<file path="config.mk">
export PLATFORM = asap7
export DESIGN_NAME = shift_sequencer
export DESIGN_NICKNAME = d
export VERILOG_FILES = /design/src/rtl/shift_sequencer_pkg.sv /design/src/rtl/shift_sequencer_shift.sv /design/src/rtl/shift_sequencer.sv
export SDC_FILE = /design/constraint.sdc
export NUM_CORES = 1
export LEC_CHECK = 0
export BUFFER_PORTS_ARGS = -buffer_cell BUFx4_ASAP7_75t_R
export CELL_PAD_IN_SITES_DETAIL_PLACEMENT = 2
export CELL_PAD_IN_SITES_GLOBAL_PLACEMENT = 2
export CORE_MARGIN = 1.5
export CORE_UTILIZATION = 31
export CORNER = WC
export DETAILED_ROUTE_END_ITERATION = 8
export GPL_ROUTABILITY_DRIVEN = 0
export HOLD_SLACK_MARGIN = 15.0
export PLACE_DENSITY_LB_ADDON = 0.1
export SLEW_MARGIN = 15
export SYNTH_ARGS = -nofsm -noshare
export SYNTH_HDL_FRONTEND = slang
export SYNTH_SLANG_ARGS = --single-unit
</file>
<file path="constraint.sdc">
# times in ps, capacitances in fF
create_clock -name clk -period 330 [get_ports clk]
set_input_delay 33 -clock clk [delete_from_list [all_inputs] [get_ports clk]]
set_output_delay 33 -clock clk [all_outputs]
set_load 10 [all_outputs]
</file>
<file path="src/rtl/shift_sequencer_pkg.sv">
// Shared definitions for the shift sequencer: FSM state encoding and shift directions.
// Encoding 2'd3 is unused; the FSM recovers from it to S_IDLE.
package shift_sequencer_pkg;

    typedef enum logic [1:0] {
        S_IDLE  = 2'd0,
        S_SHIFT = 2'd1,
        S_DONE  = 2'd2
    } state_t;

    localparam logic SHIFT_LEFT  = 1'b0;
    localparam logic SHIFT_RIGHT = 1'b1;

endpackage

</file>
<file path="src/rtl/shift_sequencer_shift.sv">
// Single one-bit logical shift stage; the vacated bit is always filled with 0.
module one_bit_shift
    import shift_sequencer_pkg::*;
#(
    parameter int DATA_W = 32
) (
    input  logic              dir,
    input  logic [DATA_W-1:0] d_in,
    output logic [DATA_W-1:0] d_out
);

    assign d_out = (dir == SHIFT_RIGHT) ? {1'b0, d_in[DATA_W-1:1]}
                                        : {d_in[DATA_W-2:0], 1'b0};

endmodule

</file>
<file path="src/rtl/shift_sequencer.sv">
// Multi-cycle shifter: accepts one request, applies a one-bit shift per clock for
// shift_amt cycles, then holds the result until the consumer takes it.
module shift_sequencer
    import shift_sequencer_pkg::*;
#(
    parameter int DATA_W = 32,
    parameter int AMT_W  = 5
) (
    input  logic              clk,
    input  logic              rst,
    input  logic              start_valid,
    output logic              start_ready,
    input  logic              shift_lr,
    input  logic [AMT_W-1:0]  shift_amt,
    input  logic [DATA_W-1:0] shift_in,
    output logic              result_valid,
    input  logic              result_ready,
    output logic [DATA_W-1:0] shift_out,
    output logic              busy
);

    state_t            r_state;
    logic [DATA_W-1:0] r_data;
    logic [AMT_W-1:0]  r_count;
    logic              r_dir;
    logic              r_start_ready;
    logic              r_result_valid;
    logic              r_busy;
    logic [DATA_W-1:0] w_shifted;

    one_bit_shift #(.DATA_W(DATA_W)) u_shift (
        .dir   (r_dir),
        .d_in  (r_data),
        .d_out (w_shifted)
    );

    // Status outputs are registered next to the state they decode, so no input
    // reaches an output combinationally.
    // NOTE: all state below uses non-blocking assignments so every register
    // samples pre-edge values regardless of statement order.
    always_ff @(posedge clk) begin
        if (rst) begin
            r_state        <= S_IDLE;
            r_data         <= '0;
            r_count        <= '0;
            r_dir          <= SHIFT_LEFT;
            r_start_ready  <= 1'b1;
            r_result_valid <= 1'b0;
            r_busy         <= 1'b0;
        end else begin
            case (r_state)
                S_IDLE: begin
                    if (start_valid) begin
                        r_data        <= shift_in;
                        r_dir         <= shift_lr;
                        r_count       <= shift_amt;
                        r_start_ready <= 1'b0;
                        r_busy        <= 1'b1;
                        if (shift_amt == '0) begin
                            r_state        <= S_DONE;
                            r_result_valid <= 1'b1;
                        end else begin
                            r_state <= S_SHIFT;
                        end
                    end
                end
                S_SHIFT: begin
                    r_data  <= w_shifted;
                    r_count <= r_count - AMT_W'(1);
                    if (r_count == AMT_W'(1)) begin
                        r_state        <= S_DONE;
                        r_result_valid <= 1'b1;
                    end
                end
                S_DONE: begin
                    if (result_ready) begin
                        r_state        <= S_IDLE;
                        r_result_valid <= 1'b0;
                        r_start_ready  <= 1'b1;
                        r_busy         <= 1'b0;
                    end
                end
                default: begin
                    r_state        <= S_IDLE;
                    r_result_valid <= 1'b0;
                    r_start_ready  <= 1'b1;
                    r_busy         <= 1'b0;
                end
            endcase
        end
    end

    assign start_ready  = r_start_ready;
    assign result_valid = r_result_valid;
    assign busy         = r_busy;
    assign shift_out    = r_data;

endmodule

</file>
<file path="asap7_excerpts/config.mk">
# Excerpt of asap7/config.mk
# The design's config.mk overrides what is set with ?=.
export DONT_USE_CELLS          = *x1p*_ASAP7* *xp*_ASAP7*
export DONT_USE_CELLS          += SDF* ICG*
export PLACE_DENSITY ?= 0.60
export MIN_ROUTING_LAYER       ?= M2
export MIN_CLK_ROUTING_LAYER   ?= M4
export MAX_ROUTING_LAYER       ?= M7
</file>
<file path="asap7_excerpts/tech.lef">
# Excerpt of asap7/lef/asap7_tech_1x_201209.lef
LAYER M2
  TYPE ROUTING ;
  DIRECTION HORIZONTAL ;
  WIDTH 0.018 ;
  PITCH 0.045 0.036 ;
END M2
LAYER M3
  TYPE ROUTING ;
  DIRECTION VERTICAL ;
  PITCH 0.036 ;
  WIDTH 0.018 ;
END M3
LAYER M4
  TYPE ROUTING ;
  DIRECTION HORIZONTAL ;
  PITCH 0.048 ;
  WIDTH 0.024 ;
END M4
LAYER M5
  TYPE ROUTING ;
  DIRECTION VERTICAL ;
  PITCH 0.048 ;
  WIDTH 0.024 ;
END M5
LAYER M6
  TYPE ROUTING ;
  DIRECTION HORIZONTAL ;
  PITCH 0.064 ;
  WIDTH 0.032 ;
END M6
LAYER M7
  TYPE ROUTING ;
  DIRECTION VERTICAL ;
  PITCH 0.064 ;
  WIDTH 0.032 ;
  TYPE ROUTING ;
  DIRECTION VERTICAL ;
END M7
# Excerpt of asap7/lef/asap7sc7p5t_28_R_1x_220121a.lef
SITE asap7sc7p5t
  CLASS CORE ;
  SIZE 0.054 BY 0.270 ;
END asap7sc7p5t
</file>
<file path="asap7_excerpts/setRC.tcl">
# Excerpt of asap7/setRC.tcl
# Resistance in kohm and capacitance in fF, per um of wire. Final timing uses extracted values instead.
set_layer_rc -layer M2 -resistance 4.62311E-02 -capacitance 1.84542E-01
set_layer_rc -layer M3 -resistance 3.63251E-02 -capacitance 1.53955E-01
set_layer_rc -layer M4 -resistance 2.03083E-02 -capacitance 1.89434E-01
set_layer_rc -layer M5 -resistance 1.93005E-02 -capacitance 1.71593E-01
set_layer_rc -layer M6 -resistance 1.18619E-02 -capacitance 1.76146E-01
set_layer_rc -layer M7 -resistance 1.25311E-02 -capacitance 1.47030E-01
set_wire_rc -signal -resistance 3.23151E-02 -capacitance 1.73323E-01
set_wire_rc -clock -resistance 5.13971E-02 -capacitance 1.44549E-01
</file>
<file path="asap7_excerpts/cells.lib">
/* An excerpt, not the whole library; the values are those that the flow read. It holds, for a
   selection of cell families, the type with the most instances after synthesis of run 1. It also
   covers part of the worst setup path after layout of run 1. Delay tables are given for some arcs
   of that path. Of an arc's conditions, only those that set its delay on the path are kept. Units
   and nominal conditions, the same in each file, are given once. Other cells, attributes and tables
   are omitted. */
/* asap7/lib/NLDM/asap7sc7p5t_AO_RVT_SS_nldm_211120.lib.gz */
library (asap7sc7p5t_AO_RVT_SS_nldm_211120) {
  delay_model : table_lookup;
  capacitive_load_unit (1,ff);
  leakage_power_unit : "1pW";
  time_unit : "1ps";
  voltage_unit : "1V";
  input_threshold_pct_fall : 50;
  input_threshold_pct_rise : 50;
  nom_temperature : 100;
  nom_voltage : 0.63;
  output_threshold_pct_fall : 50;
  output_threshold_pct_rise : 50;
  slew_lower_threshold_pct_fall : 10;
  slew_lower_threshold_pct_rise : 10;
  slew_upper_threshold_pct_fall : 90;
  slew_upper_threshold_pct_rise : 90;
  operating_conditions (PVT_0P63V_100C) {
    process : 1;
    temperature : 100;
    voltage : 0.63;
  }
  lu_table_template (delay_template_7x7_x1) {
    variable_1 : input_net_transition;
    variable_2 : total_output_net_capacitance;
  }
  cell (AO21x1_ASAP7_75t_R) {
    area : 0.08748;
    leakage_power () {
      value : 1595.57;
    }
    pin (Y) {
      direction : output;
      function : "(A1 * A2) + (B)";
      max_capacitance : 46.08;
    }
    pin (A1) {
      direction : input;
      capacitance : 0.514506;
    }
    pin (A2) {
      direction : input;
      capacitance : 0.528252;
    }
    pin (B) {
      direction : input;
      capacitance : 0.529141;
    }
  }
  cell (AO21x2_ASAP7_75t_R) {
    area : 0.10206;
    pin (Y) {
      direction : output;
      function : "(A1 * A2) + (B)";
      max_capacitance : 92.16;
      timing () {
        related_pin : "B";
        timing_sense : positive_unate;
        timing_type : combinational;
        when : "(!A1 * A2)";
        cell_fall (delay_template_7x7_x1) {
          index_1 ("5, 10, 20, 40, 80, 160, 320");
          index_2 ("1.44, 2.88, 5.76, 11.52, 23.04, 46.08, 92.16");
          values ( \
            "38.4399, 43.774, 52.4978, 67.6541, 96.1192, 152.075, 263.587", \
            "39.7375, 45.0613, 53.7826, 68.9471, 97.401, 153.363, 264.876", \
            "42.0918, 47.4237, 56.1538, 71.3187, 99.7846, 155.75, 267.265", \
            "47.041, 52.3515, 61.021, 76.1931, 104.68, 160.657, 272.171", \
            "55.139, 60.6641, 69.5806, 84.8818, 113.386, 169.338, 280.856", \
            "67.0131, 72.8792, 82.3172, 97.9079, 126.645, 182.825, 294.26", \
            "83.2722, 89.7099, 99.6543, 115.884, 145.045, 201.709, 312.868" \
          );
        }
      }
    }
    pin (A1) {
      direction : input;
      capacitance : 0.514953;
    }
    pin (A2) {
      direction : input;
      capacitance : 0.529686;
    }
    pin (B) {
      direction : input;
      capacitance : 0.530288;
    }
  }
}
/* asap7/lib/NLDM/asap7sc7p5t_INVBUF_RVT_SS_nldm_220122.lib.gz */
library (asap7sc7p5t_INVBUF_RVT_SS_nldm_211120) {
  cell (INVx1_ASAP7_75t_R) {
    area : 0.04374;
    leakage_power () {
      value : 707.158;
    }
    pin (Y) {
      direction : output;
      function : "!A";
      max_capacitance : 46.08;
    }
    pin (A) {
      direction : input;
      capacitance : 0.578766;
    }
  }
}
/* asap7/lib/NLDM/asap7sc7p5t_OA_RVT_SS_nldm_211120.lib.gz */
library (asap7sc7p5t_OA_RVT_SS_nldm_211120) {
  lu_table_template (delay_template_7x7_x1) {
    variable_1 : input_net_transition;
    variable_2 : total_output_net_capacitance;
  }
  cell (OA211x2_ASAP7_75t_R) {
    area : 0.11664;
    pin (Y) {
      direction : output;
      function : "(A1 * B * C) + (A2 * B * C)";
      max_capacitance : 92.16;
      timing () {
        related_pin : "B";
        timing_sense : positive_unate;
        timing_type : combinational;
        when : "(A1 * A2 * C)";
        cell_fall (delay_template_7x7_x1) {
          index_1 ("5, 10, 20, 40, 80, 160, 320");
          index_2 ("1.44, 2.88, 5.76, 11.52, 23.04, 46.08, 92.16");
          values ( \
            "52.6754, 58.8834, 68.6641, 84.8274, 114.046, 170.411, 282.341", \
            "54.3689, 60.5942, 70.3764, 86.6268, 115.854, 172.225, 284.156", \
            "57.5715, 63.7942, 73.5612, 89.8033, 119.07, 175.448, 287.356", \
            "64.5959, 70.8144, 80.6286, 96.8584, 126.142, 182.533, 294.458", \
            "79.7972, 85.8514, 95.6142, 111.83, 141.093, 197.478, 309.389", \
            "105.545, 112.206, 122.343, 138.857, 168.102, 224.511, 336.308", \
            "141.372, 148.87, 160.256, 177.742, 207.79, 264.297, 376.009" \
          );
        }
      }
    }
    pin (A1) {
      direction : input;
      capacitance : 0.452518;
    }
    pin (A2) {
      direction : input;
      capacitance : 0.481403;
    }
    pin (B) {
      direction : input;
      capacitance : 0.364942;
    }
    pin (C) {
      direction : input;
      capacitance : 0.375156;
    }
  }
}
/* asap7/lib/NLDM/asap7sc7p5t_SEQ_RVT_SS_nldm_220123.lib */
library (asap7sc7p5t_SEQ_RVT_SS_nldm_220123) {
  cell (DFFHQNx1_ASAP7_75t_R) {
    area : 0.2916;
    leakage_power () {
      value : 3148.24;
    }
    pin (QN) {
      direction : output;
      function : "IQN";
      max_capacitance : 46.08;
    }
    pin (CLK) {
      direction : input;
      capacitance : 0.446638;
    }
    pin (D) {
      direction : input;
      capacitance : 0.524726;
    }
    ff (IQN,IQNN) {
      clocked_on : "CLK";
      next_state : "!D";
    }
  }
}
</file>
# Use of the excerpt's cells after synthesis of run 1
[synth_cells_by_type]
columns = ["cell", "count", "total_area_um2"]
rows = [
  ["DFFHQNx1", 43, 12.539],
  ["INVx1", 40, 1.750],
  ["AO21x1", 38, 3.324],
  ["OA211x2", 32, 3.732],
  ["AO21x2", 1, 0.102],
  ["other types (24)", 166, 18.837],
  ["total", 320, 40.285],
]

# Slew, load and delay along the final worst setup path of run 1
# With extracted wires. A load is pins plus wire; the timer also models wire resistance, so a delay can differ from the table's value at that load.
[layout_path_start]
path_kind = "register to register"
launch_clock_arrival_ps = 82.1
[layout_path_arcs]
columns = ["cell", "pins", "edges", "wire_delay_in_ps", "input_transition_ps", "fanout", "load_cap_fF", "arc_delay_ps", "t_out_ps"]
rows = [
  ["DFFHQNx1", "CLK to QN", "rise to rise", 0.0, 38.1, 2, 1.77, 91.0, 173.1],
  ["BUFx6f", "A to Y", "rise to rise", 0.1, 43.8, 4, 6.09, 37.5, 210.8],
  ["INVx8", "A to Y", "rise to fall", 0.5, 21.6, 8, 5.48, 13.0, 224.3],
  ["AO21x2", "B to Y", "fall to fall", 0.2, 12.7, 2, 2.32, 43.6, 268.1],
  ["BUFx6f", "A to Y", "fall to fall", 0.1, 23.4, 19, 12.21, 37.8, 305.9],
  ["AO221x1", "C to Y", "fall to fall", 4.9, 33.3, 1, 0.66, 50.5, 361.3],
  ["OA211x2", "B to Y", "fall to fall", 0.1, 18.3, 1, 0.58, 53.3, 414.7],
]
[layout_path_end]
t_arrival_ps = 414.7
required_ps = 410.9
slack_ps = -3.8

==> flow_summary_export.csv, run 1 <==
group,metric,value,unit
floorplan,dieWidth,14.4,um
clocking,cts_tree,"built",
clocking,numClockSinks,43,
floorplan,die_y,14.4,um
sta,hold-worst-slack,22.4,ps
critical_path,worstReg2RegStart,"r_state[1]$_SDFFE_PP0P_",
finish,fin_nets,422,
clocking,clockBufferDepth,2,
sta,drv_slew,0,
grt,track_usage,6.16,%
finish,layout_common_cells,"BUFx4, DFFHQNx1, AO21x1",
finish,final_common_cell,"BUFx4",
floorplan,die_area,207,sq um
critical_path,worstSetupEndpointType,"register",
sta,skew,4.21,ps
drt,route.m3.wl,508,um
finish,seq_area,12.6,sq um
power_and_ir_drop,leakagePower,619,nW
drt,ant_nets,0,
drt,drc,0,
synth,syn_nets,362,
power_and_ir_drop,power_density,8360,nW/um^2
critical_path,reg2reg_slack,-4,ps
place,dp_hpwl,795,um
synth,syn-cell-area,40.3,sq um
sta,worstMarginPinSlew,115,ps
sta,max_slew_margin,64.1,%
drt,drt-wirelength-per-cell,2.33,um
drt,drt-total-wl,1080,um
synth,synth_warnings,1,
finish,drive_gt1_share,45.9,%
sta,final_hold_viol_count,0,
drt,dr_total_vias,3165,
job,maxCapViolCount,0,
drt,vias_per_cell,6.84,
finish,syn_to_final_growth,20.9,%
grt,grt_pass1_wl,1650,um
critical_path,crit_top_cell,"BUFx6f",
drt,route.m4.wl,71,um
sta,fmax,3.00,GHz
critical_path,cpPeakStageDelay,91,ps
clocking,clock_latency,83,ps
grt,first_global_vias,3169,
sta,period_needed,334,ps
critical_path,timing.rr.end,"shift_out[10]$_SDFFE_PP0P_",
critical_path,crit_required,411,ps
grt,grt-ovfl-total,0,
hold_path,hold_depth,3,
floorplan,initial_core_util,32.1,%
clocking,clockRootBuffer,"BUFx4",
run_status,violations,"setup timing",
critical_path,criticalPathCategory,"reg -> reg",
sta,finalSetupViolCount,15,
critical_path,slowest_stage,"DFFHQNx1",
hold_path,hp-class,"in -> reg",
synth,syn-instance-count,320,
hold_path,min_from,"shift_in[31]",
synth,ys_seq_area_share,31.1,%
sta,min_period_over_period,101,%
sta,rsz0062_at_grt,"true",
hold_path,min_to,"shift_out[31]$_SDFFE_PP0P_",
synth,synth_cell_types,29,
sta,finalSetupTns,-28.6,ps
critical_path,reg2regPathDepth,6,
critical_path,start_kind,"register",
critical_path,path_max_fanout,19,
critical_path,path_cells,"BUFx6f -> INVx8 -> AO21x2 -> BUFx6f -> AO221x1 -> OA211x2",
synth,ys_seq_elements,43,
floorplan,io_pins,77,
clocking,cts.htree.levels,2,
run_status,status,"finished, violations left",
critical_path,cp.arrival,415,ps
clocking,clk_pin_slew,39,ps
power_and_ir_drop,ir_worst_vdd,2220,uV
drt,drtIter0Drc,127,
floorplan,rows,41,
synth,syn_area_per_cell,0.126,sq um
floorplan,core,126,sq um
sta,layout_setup_ws,-3.79,ps
finish,num_antenna_cells,0,
finish,multi_input_area,19.3,sq um
finish,fill_cells,770,
grt,grt_max_degree,29,
clocking,cts_buffers,5,
drt,wl_m2,455,um
drt,firstDrtPassIters,4,
place,io_buffers,76,
-- per-stage QoR --
| step | setup WS [ps] | total power, W | cell area, sq um | cells | utilization [%] |
|---|---|---|---|---|---|
| after global routing | -13.0 | 0.000421 | 48.7 | 463 | 38.8 |
| after global placement | 1.47 | 0.000330 | 46.5 | 443 | 37.0 |
| final | -3.79 | 0.000407 | 48.7 | 463 | 38.8 |
| after floorplan | -24.6 | 0.000307 | 40.5 | 320 | - |
| after detailed placement | 0.195 | 0.000330 | 46.5 | 443 | 37.0 |
| after CTS | -2.31 | 0.000406 | 48.0 | 459 | 38.2 |
-- power breakdown --
group	internal, W	switching [W]
logic	0.0000788	0.0000982
clock network	0.0000360	0.0000410
registers	0.000141	0.0000118
total	0.000255	0.000151
-- state kept, by name, indices dropped and copies added, names as in the netlist --
| signal | count |
|---|---|
| r_count | 5 |
| result_valid | 1 |
| r_dir | 1 |
| start_ready | 1 |
| r_state | 2 |
| busy | 1 |
| shift_out | 32 |
-- synthesized netlist by cell type (all sizes together) --
cell / n / area share (%)
AND2: 1 / 0.22
AND3: 7 / 1.5
AND4: 4 / 1.0
AO21: 39 / 8.5
AO22: 1 / 0.33
AO221: 31 / 11
AOI21: 5 / 1.4
AOI211: 1 / 0.43
AOI221: 2 / 1.0
BUF: 58 / 16
DFFHQN: 43 / 31
INV: 42 / 4.8
NAND2: 4 / 0.87
NAND3: 1 / 0.40
NOR2: 30 / 6.5
OA21: 11 / 2.8
OA211: 32 / 9.3
OAI21: 1 / 0.29
OAI22: 1 / 0.36
OR3: 4 / 0.87
OR4: 1 / 0.25
OR5: 1 / 0.29
-- layout make-up --
cell class | instances | share of cell area, %
Clock buffer | 8 | 1.77
Sequential cell | 43 | 25.8
Tap cell | 82 | 4.91
Multi-Input combinational cell | 178 | 39.6
Inverter | 42 | 4.28
Timing Repair Buffer | 110 | 23.6
-- worst max-delay path by stage --
stage	startpoint	endpoint	slack [ps]
2_1_floorplan	r_state[1]$_SDFFE_PP0P_	shift_out[22]$_SDFFE_PP0P_	-25
3_3_place_gp	r_state[0]$_SDFFE_PP0P_	shift_out[20]$_SDFFE_PP0P_	1
3_5_place_dp	r_state[0]$_SDFFE_PP0P_	result_valid$_SDFFE_PP0P_	0.2
4_1_cts	r_state[0]$_SDFFE_PP0P_	result_valid$_SDFFE_PP0P_	-2
5_1_grt	r_state[0]$_SDFFE_PP0P_	result_valid$_SDFFE_PP0P_	-13
6_report	r_state[1]$_SDFFE_PP0P_	shift_out[10]$_SDFFE_PP0P_	-4
-- cell families (layout without fill, tap and decap cells) --
logic type / Yosys count / count (layout) / share of synthesized area (%)
AO/OA/AOI/OAI: 124 / 125 / 35.6
buffers and inverters: 100 / 160 / 21.3
AND/OR/NAND/NOR: 53 / 53 / 11.9
flip-flops: 43 / 43 / 31.1
-- critical path: cells and delay by family, from the launching register on --
kind | cells | cell delay (ps)
compound gates | 3 | 147
buf+inv | 3 | 88
flops | 1 | 91
-- per-layer routing --
metal	global-route usage, %	up-vias	part of all wire, %
M1	-	1231	-
M2	13.8	1732	42
M3	12.1	159	47
M4	2.09	43	6.6
M5	2.00	0	4.0
M6	0	0	0
M7	0	-	0
-- what timing repair did --
item                                    4_1_cts  5_1_grt
endpoints found under the setup margin       13       33
setup buffers                                 3        2
pin swaps                                     1        6
gates cloned                                  0        1
hold buffers                                  5        1
resized for setup                             2        7
hold endpoints to repair                      4        1
(Power assumes the default switching activity.)
==> run 2, diff against run 1 <==
--- a/config.mk
+++ b/config.mk
@@ -9,7 +9,7 @@
 export CELL_PAD_IN_SITES_DETAIL_PLACEMENT = 2
 export CELL_PAD_IN_SITES_GLOBAL_PLACEMENT = 2
 export CORE_MARGIN = 1.5
-export CORE_UTILIZATION = 31
+export CORE_UTILIZATION = 34
 export CORNER = WC
 export DETAILED_ROUTE_END_ITERATION = 8
 export GPL_ROUTABILITY_DRIVEN = 0
==> constraint.sdc (replaced) <==
# times in ps, capacitances in fF
create_clock -name clk -period 360 [get_ports clk]
set_input_delay 36 -clock clk [delete_from_list [all_inputs] [get_ports clk]]
set_output_delay 36 -clock clk [all_outputs]
set_load 10 [all_outputs]
==> run 2 against run 1 <==
Against the previous run:
- the run now ends clean
- die area shrank 7.0%
- clock-buffer cell count is the same
- power decreased by 10%
- cell count shrank 3.7%
- flip-flop and latch count unchanged
- via count decreased by 1.7%
- non-clock buffer count shrank 12
- register-to-register slack better by 22 ps
- design area decreased by 4.2%
- largest power group unchanged
==> flow_summary_export.csv, run 2 (same netlist as run 1, synthesis figures left out) <==
group,metric,value,unit
finish,finalInstanceArea,46.7,sq um
grt,grt-ovfl-total,0,
drt,vias_per_cell,6.98,
clocking,cts.repair.resized,0,
sta,period_needed,341,ps
sta,fmax,2.93,GHz
critical_path,start_kind,"register",
finish,layout_common_cells,"BUFx4, DFFHQNx1, INVx1",
clocking,cts.htree.levels,2,
power_and_ir_drop,comb_power_share,42.2,%
floorplan,io_pins,77,
place,io_buffers,76,
critical_path,reg2regPathDepth,5,
critical_path,path_cells,"INVx6 -> AO21x2 -> BUFx6f -> AO221x1 -> OA211x2",
power_and_ir_drop,clock_power_share,19.7,%
critical_path,crit_required,440,ps
critical_path,path_max_fanout,18,
power_and_ir_drop,swShare,37.1,%
grt,grt_max_degree,33,
critical_path,criticalPathCategory,"reg -> reg",
drt,route.m3.wl,484,um
hold_path,min_from,"shift_amt[0]",
drt,wl_m2,422,um
drt,ant_nets,0,
clocking,clk_pin_slew,43,ps
clocking,post-cts-setup-buffer-count,0,
sta,rsz0062_at_grt,"false",
sta,max_slew_margin,59.8,%
power_and_ir_drop,power_density,7830,nW/um^2
place,placed_area,45.4,sq um
power_and_ir_drop,ir_worst_vdd,2540,uV
critical_path,crit_family,"compound AO/OA/AOI/OAI gates",
critical_path,cpPeakStageDelay,120,ps
floorplan,dieWidth,13.9,um
clocking,cts_hold_buf,5,
run_status,status,"completed",
power_and_ir_drop,total_power,0.000366,W
sta,finalSetupTns,0,ps
drt,firstDrtPassIters,5,
drt,drc,0,
grt,track_usage,6.42,%
clocking,cts_buffers,5,
drt,drt-total-wl,1030,um
power_and_ir_drop,switchingPower,0.000136,W
power_and_ir_drop,seqPwrFrac,38.1,%
sta,min_period_over_period,94.8,%
sta,finalSetupViolCount,0,
job,maxCapViolCount,0,
finish,final_common_cell,"BUFx4",
critical_path,worstSetupEndpointType,"register",
floorplan,initial_core_util,35.2,%
sta,skew,7.67,ps
finish,drive_gt1_share,42.4,%
hold_path,hold_depth,3,
clocking,cts_tree,"built",
grt,grt_pass1_wl,1650,um
drt,route.m4.wl,80,um
floorplan,die_y,13.9,um
critical_path,cp.arrival,421,ps
sta,final_hold_viol_count,0,
sta,worstMarginPinSlew,129,ps
power_and_ir_drop,leakagePower,574,nW
clocking,clockBufferDepth,2,
power_and_ir_drop,p_int,0.000229,W
finish,largest_reg_flops,32,
floorplan,rows,39,
finish,syn_to_final_growth,15.9,%
critical_path,timing.rr.end,"shift_out[10]$_SDFFE_PP0P_",
place,dp_hpwl,739,um
grt,first_global_vias,3106,
clocking,clock_latency,84,ps
drt,dr_total_vias,3111,
drt,drt-wirelength-per-cell,2.31,um
finish,num_antenna_cells,0,
critical_path,reg2reg_slack,19,ps
clocking,numClockSinks,43,
sta,drv_slew,0,
hold_path,hp-class,"in -> reg",
floorplan,die_area,193,sq um
clocking,clockRootBuffer,"BUFx4",
finish,fin_nets,409,
floorplan,core,114,sq um
hold_path,min_to,"r_count[0]$_SDFFE_PP0P_",
critical_path,slowest_stage,"DFFHQNx1",
critical_path,crit_buf_inv,2,
drt,drtIter0Drc,89,
critical_path,worstReg2RegStart,"r_state[1]$_SDFFE_PP0P_",
-- run 2: cell count changes in the layout (fill, tap and decap cells not counted), sizes merged --
| cell | change |
|---|---|
| BUF | -12 |
| OA21 | -1 |
-- run 2: metal layers --
metal | global-route usage [%] | part of all wire, %
M7 | 0 | 0
M6 | 0 | 0
M3 | 12.7 | 47
M5 | 1.79 | 4.0
M4 | 2.20 | 7.8
M2 | 14.5 | 41
-- run 2: area by class of cell --
cell class	instances	area, sq um
Timing Repair Buffer	98	9.77
Sequential cell	43	12.6
Multi-Input combinational cell	177	19.2
Tap cell	78	2.27
Fill cell	716	67.6
Clock buffer	8	0.904
Inverter	42	1.97
-- run 2: power by group through the flow --
stage | logic [W] | registers (W) | clock network, W
6_report | 0.000154 | 0.000139 | 0.0000720
5_1_grt | 0.000161 | 0.000140 | 0.0000766
4_1_cts | 0.000156 | 0.000139 | 0.0000734
3_5_place_dp | 0.000155 | 0.000144 | 0
3_3_place_gp | 0.000154 | 0.000144 | 0
2_1_floorplan | 0.000138 | 0.000142 | 0
-- run 2: tightest hold or removal path, stage by stage --
cell	delay (ps)
BUFx4	35
AND3x1	23
OA21x2	34
-- run 2: worst max-delay path by stage --
stage	slack (ps)	startpoint	to	cells past startpoint
after global routing	7	r_dir$_SDFFE_PP0P_	shift_out[13]$_SDFFE_PP0P_	5
after CTS	18	r_state[1]$_SDFFE_PP0P_	shift_out[3]$_SDFFE_PP0P_	5
final	19	r_state[1]$_SDFFE_PP0P_	shift_out[10]$_SDFFE_PP0P_	5
after detailed placement	21	r_dir$_SDFFE_PP0P_	shift_out[10]$_SDFFE_PP0P_	5
after global placement	22	r_state[0]$_SDFFE_PP0P_	result_valid$_SDFFE_PP0P_	4
after floorplan	2	r_state[1]$_SDFFE_PP0P_	shift_out[22]$_SDFFE_PP0P_	7
-- run 2: metrics by stage --
stage | hold WS (ps) | instances | setup slack, ps | utilization [%]
after CTS | 17.8 | 446 | 17.6 | 40.8
final | 17.5 | 446 | 18.6 | 40.8
after global routing | 16.4 | 446 | 6.53 | 40.8
after global placement | 69.9 | 433 | 21.7 | 39.7
after detailed placement | 70.9 | 433 | 21.0 | 39.7
after floorplan | 27.3 | 320 | 1.98 | -
==> run 3, diff against run 2 <==
--- a/config.mk
+++ b/config.mk
@@ -5,11 +5,12 @@
 export SDC_FILE = /design/constraint.sdc
 export NUM_CORES = 1
 export LEC_CHECK = 0
+export ABC_AREA = 1
 export BUFFER_PORTS_ARGS = -buffer_cell BUFx4_ASAP7_75t_R
 export CELL_PAD_IN_SITES_DETAIL_PLACEMENT = 2
 export CELL_PAD_IN_SITES_GLOBAL_PLACEMENT = 2
 export CORE_MARGIN = 1.5
-export CORE_UTILIZATION = 34
+export CORE_UTILIZATION = 33
 export CORNER = WC
 export DETAILED_ROUTE_END_ITERATION = 8
 export GPL_ROUTABILITY_DRIVEN = 0
==> run 3 against run 2 <==
Against the previous run:
- clock power fell by 8.1%
- register-to-register slack got worse by 6 ps
- flip-flop and latch count did not move
- clock skew fell by 3.6 ps
- worst setup slack got worse by 6.3 ps
- clock-buffer cell count did not move
- non-clock buffer count fell by 2
- worst hold slack improved by 3.3 ps
- via count rose by 0.26%
- core utilization rose by 1.4 points
==> flow_summary_export.csv, run 3 <==
group,metric,value,unit
run_status,status,"completed",
synth,ys_seq_elements,43,
synth,synth_area_leaders,"DFFHQNx1, OA21x2, AO21x1",
clocking,cts.htree.levels,2,
sta,skew,4.03,ps
sta,final_hold_viol_count,0,
sta,worstMarginPinSlew,135,ps
synth,syn-instance-count,337,
synth,synth_top_cell_by_area,"DFFHQNx1",
place,dp.cells,480,
finish,fill_cells,798,
floorplan,die_y,14.0,um
power_and_ir_drop,ir_worst_vdd,3680,uV
synth,synthFlopType,"DFFHQNx1",
drt,vias_per_cell,6.29,
finish,fin_nets,457,
drt,drtIter0Drc,45,
clocking,cts_buffers,5,
hold_path,hp-class,"in -> reg",
drt,drt-wirelength-per-cell,2.09,um
grt,grt_pass1_wl,1650,um
synth,synth_top_area_share,31.7,%
drt,dr_total_vias,3119,
job,maxCapViolCount,0,
finish,fin_util,42.2,%
sta,layout_setup_ws,12.4,ps
power_and_ir_drop,power_density,9670,nW/um^2
critical_path,crit_required,423,ps
synth,syn_area_per_cell,0.117,sq um
clocking,cts.repair.resized,0,
finish,final_common_cell,"BUFx4",
sta,fmax,2.88,GHz
power_and_ir_drop,total_power,0.000481,W
clocking,clock_latency,83,ps
floorplan,core,118,sq um
drt,route.m3.wl,488,um
place,pre_cts_slack,9.25,ps
clocking,numClockSinks,43,
place,dp_hpwl,773,um
drt,drc,0,
sta,rsz0062_at_grt,"false",
power_and_ir_drop,leakagePower,626,nW
drt,firstDrtPassIters,3,
sta,finalSetupViolCount,0,
drt,drt-total-wl,1040,um
finish,drive_gt1_share,45.2,%
sta,period_needed,348,ps
finish,layout.cells.non_filler,496,
critical_path,criticalPathCategory,"reg -> reg",
grt,grt_max_degree,37,
finish,num_antenna_cells,0,
sta,max_slew_margin,57.7,%
synth,syn_nets,379,
synth,ys_seq_area_share,31.7,%
floorplan,die_area,195,sq um
critical_path,path_max_fanout,15,
critical_path,worstSetupEndpointType,"register",
floorplan,dieWidth,14.0,um
finish,layout_common_cells,"BUFx4, AO21x1, OA21x2",
synth,synthArstFlopShare,0,%
place,io_buffers,76,
clocking,clockRootBuffer,"BUFx4",
sta,drv_slew,0,
grt,first_global_vias,3296,
drt,ant_nets,0,
clocking,clockBufferDepth,2,
synth,synth_cell_types,22,
synth,synth_common_cells,"AO21x1, OA21x2, INVx1",
floorplan,io_pins,77,
grt,track_usage,6.63,%
floorplan,rows,40,
sta,min_period_over_period,96.6,%
sta,finalSetupTns,0,ps
clocking,cts_tree,"built",
finish,largest_reg_flops,32,
grt,grt-ovfl-total,0,
floorplan,initial_core_util,33.6,%
synth,syn-cell-area,39.6,sq um
clocking,clk_pin_slew,37,ps
finish,syn_to_final_growth,25.7,%
critical_path,start_kind,"register",
drt,wl_m2,439,um
critical_path,cp.arrival,410,ps
synth,synth_warnings,1,
drt,route.m4.wl,56,um
[run 3: cell types whose count changed after synthesis, moves of 27 or more]
cell and delta:
BUFx6f -27, OA211x2 -32, AO221x1 -31, OA21x2 +57, AO21x1 +30, AOI21x1 +36
[run 3: logic make-up (layout without fill, tap and decap cells)]
family,after synthesis,after routing,synth area share [%]
AND/OR/NAND/NOR,31,31,7.77
flip-flops,43,43,31.7
buffers and inverters,77,156,13.0
XOR/XNOR,1,1,0.405
AO/OA/AOI/OAI,185,185,47.2
[run 3: worst max-delay path, stage by stage, from the launching register on]
cell and delay, ps:
DFFHQNx2 112, INVx4 25, OA21x2 56, BUFx5 58
OA21x2 40, OAI21x1 17, AOI21x1 19
[run 3: layout make-up]
type	count	area, sq um	share of cell area (%)
clock buffer	8	0.816	1.64
inverter	52	2.46	4.95
timing repair buffer	96	9.67	19.4
sequential	43	12.6	25.3
multi-input combinational	217	21.9	44.0
tap	80	2.33	4.69
[run 3: routing by layer]
metal,part of all wire (%),vias up,global-route usage (%)
M3,47,116,13.2
M2,42,1672,14.5
M4,5.4,50,1.98
M6,0,0,0
M5,5.0,0,2.58
M1,-,1281,-
M7,0,-,0
[run 3: through the flow]
step                      hold WS, ps  cell area [sq um]
after CTS                        15.0               49.6
after global routing             15.4               49.7
final                            20.9               49.7
after detailed placement         81.3               48.3
after floorplan                  47.3               39.6
after global placement           81.4               48.3
[run 3: path summary, 6_finish.rpt]
kind / slack (ps) / from / depth (start not counted) / end
hold reg to reg: 94 / result_valid$_SDFFE_PP0P_ / 3 / result_valid$_SDFFE_PP0P_
hold / removal: 21 / rst / 4 / start_ready$_SDFFE_PP1P_
setup / recovery: 12 / r_state[0]$_SDFFE_PP0P_ / 6 / r_count[2]$_SDFFE_PP0P_
setup reg to reg: 12 / r_state[0]$_SDFFE_PP0P_ / 6 / r_count[2]$_SDFFE_PP0P_
[run 3: where the power goes]
group | switching [W] | internal (W)
Clock | 0.0000366 | 0.0000296
Combinational | 0.000148 | 0.000105
Sequential | 0.0000186 | 0.000142
Total | 0.000204 | 0.000277
[run 3: what timing repair did]
item / in CTS / in global routing
setup endpoints to repair: 0 / 1
hold endpoints to repair: 9 / 1
hold buffers: 6 / 1
setup buffers: 0 / 1
